===== config.mk =====
export PLATFORM = asap7
export DESIGN_NAME = alpha_operand_sequencer
export DESIGN_NICKNAME = d
export VERILOG_FILES = /design/src/rtl/encoder_pkg.sv /design/src/rtl/operand_store.sv /design/src/rtl/alpha_operand_sequencer.sv
export SDC_FILE = /design/constraint.sdc
export NUM_CORES = 2
export LEC_CHECK = 0
export BUFFER_PORTS_ARGS = -buffer_cell BUFx2_ASAP7_75t_R
export CAP_MARGIN = 10
export CORE_MARGIN = 0.5
export CORE_UTILIZATION = 65
export CORNER = BC
export DETAILED_ROUTE_END_ITERATION = 6
export PLACE_DENSITY_LB_ADDON = 0.25
export SETUP_SLACK_MARGIN = 15.0
export SKIP_LAST_GASP = 1
export SYNTH_ARGS = -nofsm -noshare
export SYNTH_HDL_FRONTEND = slang
export SYNTH_SLANG_ARGS = --single-unit

===== constraint.sdc =====
# times in ps, capacitances in fF
create_clock -name iClock -period 820 [get_ports iClock]
set_clock_uncertainty 20 [all_clocks]
set_input_delay 41 -clock iClock [delete_from_list [all_inputs] [get_ports iClock]]
set_output_delay 41 -clock iClock [all_outputs]
set_load 2 [all_outputs]

===== src/rtl/encoder_pkg.sv =====
// encoder_pkg: constants and types shared across the HardwareEncoder LPC path.
package encoder_pkg;

    localparam int MAX_ORDER = 32;

    localparam logic [31:0] FLOAT_ZERO = 32'h00000000;
    localparam logic [31:0] FLOAT_ONE  = 32'h3f800000;

    typedef enum logic [1:0] {
        IDLE,
        ISSUE,
        WAIT,
        DONE
    } seq_state_t;

endpackage


===== src/rtl/operand_store.sv =====
// operand_store: register file with one write port and two combinational
// read ports. Contents are intentionally not reset. Addresses at or beyond
// DEPTH are dropped on write and read back as zero.
module operand_store #(
    parameter int DEPTH  = 32,
    parameter int ADDR_W = 6,
    parameter int DATA_W = 32
) (
    input  logic              iClock,
    input  logic              iWrite,
    input  logic [ADDR_W-1:0] iWriteAddr,
    input  logic [DATA_W-1:0] iWriteData,
    input  logic [ADDR_W-1:0] iReadAddr1,
    input  logic [ADDR_W-1:0] iReadAddr2,
    output logic [DATA_W-1:0] oReadData1,
    output logic [DATA_W-1:0] oReadData2
);

    localparam int IDX_W = (DEPTH > 1) ? $clog2(DEPTH) : 1;
    localparam logic [ADDR_W:0] DEPTH_A = (ADDR_W+1)'(DEPTH);

    logic [DATA_W-1:0] r_mem [DEPTH];

    logic w_writeInRange;
    logic w_read1InRange;
    logic w_read2InRange;

    assign w_writeInRange = ({1'b0, iWriteAddr} < DEPTH_A);
    assign w_read1InRange = ({1'b0, iReadAddr1} < DEPTH_A);
    assign w_read2InRange = ({1'b0, iReadAddr2} < DEPTH_A);

    // Store a word when the strobe is up and the address lands inside the file.
    always_ff @(posedge iClock) begin
        if (iWrite && w_writeInRange) begin
            r_mem[iWriteAddr[IDX_W-1:0]] <= iWriteData;
        end
    end

    // Two independent read ports; out-of-range reads return zero.
    always_comb begin
        oReadData1 = '0;
        oReadData2 = '0;
        if (w_read1InRange) begin
            oReadData1 = r_mem[iReadAddr1[IDX_W-1:0]];
        end
        if (w_read2InRange) begin
            oReadData2 = r_mem[iReadAddr2[IDX_W-1:0]];
        end
    end

endmodule


===== src/rtl/alpha_operand_sequencer.sv =====
// alpha_operand_sequencer: holds the ACF and model vectors, streams
// {acf[m-k], model[k]} term pairs to the AlphaCalculator two per cycle,
// then captures the returned alpha word and reports it upstream.
module alpha_operand_sequencer #(
    parameter int MAX_ORDER = encoder_pkg::MAX_ORDER,
    parameter int ADDR_W    = 6
) (
    input  logic              iClock,
    input  logic              iReset,
    input  logic              iEnable,
    input  logic              iACFWrite,
    input  logic [ADDR_W-1:0] iACFAddr,
    input  logic [31:0]       iACFData,
    input  logic              iModelWrite,
    input  logic [ADDR_W-1:0] iModelAddr,
    input  logic [31:0]       iModelData,
    input  logic              iStart,
    input  logic [ADDR_W-1:0] iOrder,
    output logic              oValid,
    output logic [31:0]       oACF1,
    output logic [31:0]       oACF2,
    output logic [31:0]       oModel1,
    output logic [31:0]       oModel2,
    input  logic              iAlphaDone,
    input  logic [31:0]       iAlpha,
    output logic [31:0]       oAlpha,
    output logic              oDone,
    output logic              oBusy
);

    import encoder_pkg::*;

    localparam logic [ADDR_W-1:0] MAX_ORDER_A = ADDR_W'(MAX_ORDER);
    localparam logic [ADDR_W-1:0] ONE_A       = ADDR_W'(1);

    seq_state_t r_state;
    seq_state_t w_nextState;

    logic [ADDR_W-1:0] r_order;
    logic [ADDR_W-1:0] r_pair;
    logic [ADDR_W-1:0] r_pairCount;
    logic [31:0]       r_alpha;

    logic [ADDR_W-1:0] w_clampedOrder;
    logic [ADDR_W-1:0] w_startPairCount;
    logic              w_lastPair;
    logic              w_writeOpen;
    logic              w_acfWrite;
    logic              w_modelWrite;

    logic [ADDR_W-1:0] w_termEven;
    logic [ADDR_W-1:0] w_termOdd;
    logic [ADDR_W-1:0] w_acfAddr1;
    logic [ADDR_W-1:0] w_acfAddr2;
    logic              w_oddTermPresent;

    logic [31:0] w_acfRead1;
    logic [31:0] w_acfRead2;
    logic [31:0] w_modelRead1;
    logic [31:0] w_modelRead2;

    // Orders beyond the supported maximum run as a full-length sequence.
    assign w_clampedOrder   = (iOrder > MAX_ORDER_A) ? MAX_ORDER_A : iOrder;
    assign w_startPairCount = (w_clampedOrder + ONE_A) >> 1;
    assign w_lastPair       = (r_pair == (r_pairCount - ONE_A));

    // Storage only changes while idle, so an in-flight sequence reads a stable snapshot.
    assign w_writeOpen  = iEnable && (r_state == IDLE);
    assign w_acfWrite   = w_writeOpen && iACFWrite && (iACFAddr <= MAX_ORDER_A);
    assign w_modelWrite = w_writeOpen && iModelWrite && (iModelAddr < MAX_ORDER_A);

    // Pair j covers terms 2j and 2j+1; the ACF side walks downward from index m.
    assign w_termEven       = {r_pair[ADDR_W-2:0], 1'b0};
    assign w_termOdd        = {r_pair[ADDR_W-2:0], 1'b1};
    assign w_acfAddr1       = r_order - w_termEven;
    assign w_acfAddr2       = r_order - w_termOdd;
    assign w_oddTermPresent = (w_termOdd < r_order);

    operand_store #(
        .DEPTH  (MAX_ORDER + 1),
        .ADDR_W (ADDR_W),
        .DATA_W (32)
    ) u_acfStore (
        .iClock     (iClock),
        .iWrite     (w_acfWrite),
        .iWriteAddr (iACFAddr),
        .iWriteData (iACFData),
        .iReadAddr1 (w_acfAddr1),
        .iReadAddr2 (w_acfAddr2),
        .oReadData1 (w_acfRead1),
        .oReadData2 (w_acfRead2)
    );

    operand_store #(
        .DEPTH  (MAX_ORDER),
        .ADDR_W (ADDR_W),
        .DATA_W (32)
    ) u_modelStore (
        .iClock     (iClock),
        .iWrite     (w_modelWrite),
        .iWriteAddr (iModelAddr),
        .iWriteData (iModelData),
        .iReadAddr1 (w_termEven),
        .iReadAddr2 (w_termOdd),
        .oReadData1 (w_modelRead1),
        .oReadData2 (w_modelRead2)
    );

    // State register; a low enable freezes the sequencer where it stands.
    always_ff @(posedge iClock or posedge iReset) begin
        if (iReset) begin
            r_state <= IDLE;
        end else if (iEnable) begin
            r_state <= w_nextState;
        end
    end

    // Next-state logic; a zero-order start skips straight to reporting.
    always_comb begin
        w_nextState = r_state;
        case (r_state)
            IDLE: begin
                if (iStart) begin
                    w_nextState = (w_clampedOrder == '0) ? DONE : ISSUE;
                end
            end
            ISSUE: begin
                if (w_lastPair) begin
                    w_nextState = WAIT;
                end
            end
            WAIT: begin
                if (iAlphaDone) begin
                    w_nextState = DONE;
                end
            end
            DONE: begin
                w_nextState = IDLE;
            end
            default: begin
                w_nextState = IDLE;
            end
        endcase
    end

    // Sequence bookkeeping: latch the order on start, step pairs, capture alpha.
    always_ff @(posedge iClock or posedge iReset) begin
        if (iReset) begin
            r_order     <= '0;
            r_pair      <= '0;
            r_pairCount <= '0;
            r_alpha     <= FLOAT_ZERO;
        end else if (iEnable) begin
            case (r_state)
                IDLE: begin
                    if (iStart) begin
                        r_order     <= w_clampedOrder;
                        r_pairCount <= w_startPairCount;
                        r_pair      <= '0;
                        if (w_clampedOrder == '0) begin
                            r_alpha <= FLOAT_ZERO;
                        end
                    end
                end
                ISSUE: begin
                    if (!w_lastPair) begin
                        r_pair <= r_pair + ONE_A;
                    end
                end
                WAIT: begin
                    if (iAlphaDone) begin
                        r_alpha <= iAlpha;
                    end
                end
                default: begin
                end
            endcase
        end
    end

    // Operand outputs follow the current pair while issuing and rest at zero otherwise.
    always_comb begin
        oACF1   = FLOAT_ZERO;
        oACF2   = FLOAT_ZERO;
        oModel1 = FLOAT_ZERO;
        oModel2 = FLOAT_ZERO;
        if (r_state == ISSUE) begin
            oACF1   = w_acfRead1;
            oModel1 = w_modelRead1;
            if (w_oddTermPresent) begin
                oACF2   = w_acfRead2;
                oModel2 = w_modelRead2;
            end
        end
    end

    assign oValid = iEnable && (r_state == ISSUE);
    assign oDone  = iEnable && (r_state == DONE);
    assign oBusy  = (r_state != IDLE);
    assign oAlpha = r_alpha;

endmodule


Yosys cells after proc, flatten, opt, wreduce, memory -nomap -nowiden

Memory sizes are Yosys's and may differ from the RTL's.
Index checks and enable logic that the tools add are counted.

Output and inout bits: 163
Flip-flop bits (word level): 51
Input port bits: 121
Bits in writable memories: 2080
Memories: 2

Equality and inequality tests: 9
Multiplexer cells: 27
$lt $le $gt $ge: 10
Add/subtract/negate cells: 5
Reduce and logical (&&, ||, !) cells: 18

Memories:

| name               | words | width | read ports | clocked after Yosys merged registers in | write ports | line                | text |
|---|---|---|---|---|---|---|---|
| u_acfStore.r_mem   | 33    | 32    | 2          | 0                                       | 1           | operand_store.sv:22 | `logic [DATA_W-1:0] r_mem [DEPTH];` |
| u_modelStore.r_mem | 32    | 32    | 2          | 0                                       | 1           | operand_store.sv:22 |  |

Operators by type and width:

| cell                | count |
|---|---|
| $mux 32             | 13 |
| $pmux 32 s2         | 1 |
| $lt 6x6->1 const B  | 7 |
| $mux 6              | 3 |
| $add 6x1->6 const B | 2 |
| $pmux 6 s2          | 1 |
| $sub 6x6->6         | 2 |
| $logic_and 1x1->1   | 9 |
| $mux 2              | 4 |
| $ne 2x2->1 const B  | 4 |
| $pmux 2 s4          | 1 |
| $reduce_and 4->1    | 2 |
| $eq 6x6->1          | 1 |
| $gt 6x6->1 const B  | 1 |
| $le 6x6->1 const B  | 1 |
| $logic_not 6->1     | 1 |
| $lt 6x6->1          | 1 |
| $reduce_bool 2->1   | 3 |
| $sub 5x1->6 const B | 1 |
| $reduce_and 5->1    | 1 |
| $eq 2x2->1 const B  | 2 |
| $mux 1              | 4 |
| $reduce_and 3->1    | 1 |
| $eq 2x1->1 const B  | 1 |
| other kinds (2)     | 2 |

Logic depth before layout (Yosys ltp)

Depth in word-level cells: 7
Depth in mapped cells: 18

Cells and area by module

Synthesis repeated with hierarchy kept, for this count alone.

Cell total of the unflattened synthesis: 14805
Area total of the unflattened synthesis: 1745.795 sq um

By module, submodules not included:

| module                       | area each (sq um) | seq. area each (sq um) | instances | cells each |
|---|---|---|---|---|
| operand_store (u_acfStore)   | 854.184           | 307.930                | 1         | 7247 |
| operand_store (u_modelStore) | 833.203           | 298.598                | 1         | 7081 |
| alpha_operand_sequencer      | 58.407            | 19.333                 | 1         | 477 |

Worst setup path after synthesis

OpenSTA, ideal clock, no wires.

Kind: reg-to-output
Start: register r_pair[0]
End: output port oACF1[12]
Path buffers: 10
Setup slack: 327.2 ps
Arrival time: 431.8 ps
Stages on the path, launching flop included: 17
Required time: 759.0 ps
Cell sequence: DFFASRHQNx1 -> BUFx3 -> INVx1 -> BUFx2 -> BUFx2 -> BUFx2 -> BUFx2 -> NAND2x1 -> FAx1 -> BUFx2 -> BUFx2 -> BUFx2 -> AND5x1 -> AO32x1 -> BUFx2 -> BUFx2 -> OA21x2

Word-level cells in the longest chain between the ends: 4
Elaborated cells on any way between the ends: 5
Classes of those cells: add/sub: 1; order compare: 1; mux: 2; memory: 1

RTL lines:

| element                                            | line                           | text |
|---|---|---|
| start: declaration                                 | alpha_operand_sequencer.sv:40  | `logic [ADDR_W-1:0] r_pair;` |
| start signal: assignment                           | alpha_operand_sequencer.sv:167 | `r_pair <= r_pair + ONE_A;` |
| $sub 6x6->6 *                                      | alpha_operand_sequencer.sv:75  | `assign w_acfAddr1 = r_order - w_termEven;` |
| $mem_v2 33x32 / $lt 6x6->1 (equally long branches) | --                             |  |
| $mux 32 *                                          | operand_store.sv:43            | `if (w_read1InRange) begin` |
| $mux 32 *                                          | alpha_operand_sequencer.sv:187 | `if (r_state == ISSUE) begin` |
| end: declaration                                   | alpha_operand_sequencer.sv:20  | `output logic [31:0] oACF1,` |

Every way passes the cells marked *; elsewhere a longest branch is shown, timed or not.

Final worst setup path

Start: register r_pair[0]
End: output port oACF1[2]

Same word-level chain as after synthesis.

==> reports/results.md <==
| Item | Value |
|:---|:---|
| Outcome | complete, but fails checks |
| Violated checks | max-slew violations |
| Cell count after synthesis | 13.20k |
| Capture endpoint of the worst hold path | u_acfStore.r_mem[32][28] |
| Number of maximum-capacitance constraint violations | 0 |
| Clock H-tree levels | 3 |
| Drt first-iter violations | 3408 |
| Unrepaired setup endpoints after global routing | no |
| Slew Limit Fails | 167 |
| Adder-cell share of the synthesized area | 0.07062% |
| Clock-pin transition on the worst setup and hold timing paths | 19 ps |
| Non-filler instance count after layout | 13.58k |
| Max-Slew Margin vs Limit | -65.87% |
| Area after detailed placement | 1562 sq um |
| Buffer levels on the longest clock path | 3 |
| Final instance area | 1664 sq um |
| Post-DR vias/cell | 8.854 |
| Critical path launch point type | register |
| Combined area of the multi-input logic cells | 856.1 sq um |
| Util after Layout | 67.44% |
| CTS tree | done |
| Sequential cell area | 625.9 sq um |
| Share of synthesized registers carrying an async set or reset | 2.393% |
| Reg2reg start | r_state[1] |
| Post-synthesis share of cell area spent on xor and xnor gates | 0.2417% |
| Remaining global-route overflow | 0 |
| Worst slack at placement | 168.2 ps |
| Simple-gate share of the synthesized area | 24.34% |
| Vias | 120.2k |
| Worst setup path class | register to primary output |
| Main combinational cell family by area after synthesis | compound AO/OA/AOI/OAI gates |
| Insertion delay of the later-clocked pin in the worst-skew pair | 88 ps |
| Pleak | 1111 nW |
| Global routing usage summed across all routing layers | 19.05% |
| Setup slack, reg-to-reg | 368 ps |
| Synthesized area divided by synthesized cell count | 0.1220 sq um |
| Number of buffers created by CTS | 108 |
| Data arrival time of the worst path | 736 ps |
| Area of the die | 2578 sq um |
| Final hold violation count | 0 |
| Resized cells post-CTS | 0 |
| Filler cells | 12.27k |
| Number of nets in the final layout | 13.15k |
| Total power consumption of the routed design | 19.25 mW |
| Vias in the first global route | 105.8k |
| Final setup margin | 22.60 ps |
| Synth warnings | 1 |
| Initial core utilization | 65.24% |
| Antenna diode count | 0 |
| First drt pass iteration count | 5 |
| Wire length of the first global-routing pass | 61740 um |
| FP Rows | 184 |
| Total negative slack for setup checks | 0 ps |
| Final critical-path required period | 797.4 ps |
| Reg2Reg Depth | 8 |
| Syn Std Cell Area | 1610 sq um |
| Post-synthesis register bit count | 2131 |
| Layout area overhead | 3.363% |
| Largest cells by area after synthesis | DFFHQNx1 38%, AO21x1 16%, NOR2x1 12% |
| Endpoint of the worst register-to-register path | u_acfStore.r_mem[21][4] |
| IR Drop Worst-Case VDD | 12.77 mV |
| Worst min path class | input port to register |
| Top cell type by total area after synthesis | DFFHQNx1 |
| Synthesized-area fraction occupied by ao, oa, aoi and oai cells | 28.48% |
| Worst Max-Slew Pin Slew | 530.8 ps |
| Number of failing setup endpoints in the final timing report | 0 |
| Source of the worst hold timing path | iACFData[28] |
| Post-CTS Setup Repair Bufs | 0 |
| Sequential share of the synthesized area | 38.87% |
| Critical path required time | 759 ps |
| Achievable frequency | 1.254 GHz |
| Number of clock sinks seen by CTS | 2131 |
| Total wire length | 42610 um |
| Average routed wire per standard cell | 3.138 um |
| Proportion of netlist area held by the largest area contributor | 37.67% |
| Cell total after placement | 12.82k |
| Width of the die | 50.77 um |
| IO Port Bufs | 283 |
| Fraction of the cycle the final worst path needs | 97.24% |
| Area of the core | 2468 sq um |
| Post-route ant nets | 0 |
| Kind of capture point of the worst setup path | primary output |
| Largest net degree at the start of global routing | 150 |
| Final hold slack | 7.545 ps |
| Flip-flop cell with the highest count after synthesis | DFFHQNx1 |
| Remaining routing DRC violations | 0 |
| Commonest non-fill, non-tap cell in the layout | AO21x1 |
| Unique masters post-synth | 47 |
| GP Congestion | 0.6144 |
| Dpl hpwl | 24360 um |
| Die extent in y | 50.77 um |
| Fraction of layout instances using a drive strength above 1 | 24.13% |
| Power density relative to cell area | 11560 nW/um^2 |
| Commonest cells after routing, fill and taps aside | 3015 x AO21x1, 2122 x NOR2x1, 2080 x DFFHQNx1 |
| Clock tree root driver cell | BUFx16f |
| I/O pin count | 284 |
| Crit-path max FO | 73 |
| Min-Delay Path Depth | 4 |
[worst max-delay path by stage]
stage | slack (ps) | cells past startpoint | endpoint | startpoint
after global placement | 167 | 12 | oACF1[9] | r_pair[0]
final | 23 | 12 | oACF1[2] | r_pair[0]
after floorplan | 327 | 16 | oACF1[12] | r_pair[0]
after detailed placement | 168 | 12 | oACF1[2] | r_pair[0]
after CTS | 59 | 12 | oACF1[2] | r_pair[0]
after global routing | 25 | 12 | oACF1[9] | r_pair[0]
[Yosys cell counts, drive strengths merged, types with 15 or more instances]
library cell and instances:
XNOR2 16, DFFHQN 2080, AND4 44, AO33 31, DFFASRHQN 51, AOI221 46, OAI21 199, NOR2 2124
AND2 804, OA21 194, AO221 109, AO21 3015, AO32 30, OR4 48, OAI22 15, OA211 860
AND3 253, BUF 1324, NAND2 887, AOI21 80, INV 646, OR3 248, OR2 19, OR5 15
AOI22 16
[flip-flops by register name (all words and copies together) (netlist names)]
name / flops
u_acfStore.r_mem: 1056
u_modelStore.r_mem: 1024
oAlpha: 32
r_order: 6
r_pair: 6
r_pairCount: 5
r_state: 2
[layout make-up]
type | instances | area share, %
repair buffers | 988 | 4.583
multi-input cells | 9102 | 51.44
well taps | 461 | 0.8076
inverters | 646 | 1.712
tie cells | 51 | 0.1340
clock inverters | 31 | 0.3285
clock buffers | 169 | 3.397
flip-flops and latches | 2131 | 37.60
[layer usage]
metal  vias up  global-route usage (%)  part of all wire [%]  routed length (um)
M7           -                 0.02766                 0.026                  11
M6           6                 0.03619                 0.038                  16
M5          28                   4.219                   3.5                1487
M4         955                   4.978                    15                6531
M3       10299                   40.61                    50               21220
M2       64858                   42.70                    31               13340
M1       44080                       -                     -                   -
[power by group]
| group | total (mW) | switching (mW) | internal (mW) |
|---|---|---|---|
| Combinational | 10.7 | 6.01 | 4.71 |
| Sequential | 4.96 | 0.359 | 4.60 |
| Clock | 3.57 | 1.48 | 2.09 |
| Total | 19.2 | 7.85 | 11.4 |
[kinds of logic (layout without fill, tap and decap cells)]
logic type               count (synthesis)  in the layout
adder cells (fa/ha/maj)                  7              7
other                                    1             51
buffers and inverters                 1970           1834
AND/OR/NAND/NOR                       4451           4451
AO/OA/AOI/OAI                         4620           4620
XOR/XNOR                                24             24
flip-flops                            2131           2131
[critical path, stage by stage (launching register included)]
cell         delay [ps]
DFFASRHQNx1          49
INVx3                27
NAND2x1              24
FAx1                 80
BUFx6f               39
INVx2                98
AND2x2               71
AO33x2               52
OR4x1                26
AND3x1               13
AO221x1              24
OA211x2              27
BUFx2                21
[what timing repair did]
| action | 4_1_cts | 5_1_grt |
|---|---|---|
| hold buffers | 557 | 0 |
| setup endpoints to repair | 0 | 0 |
| endpoints found under the hold margin | 2182 | 0 |
(Power assumes the default switching activity.)
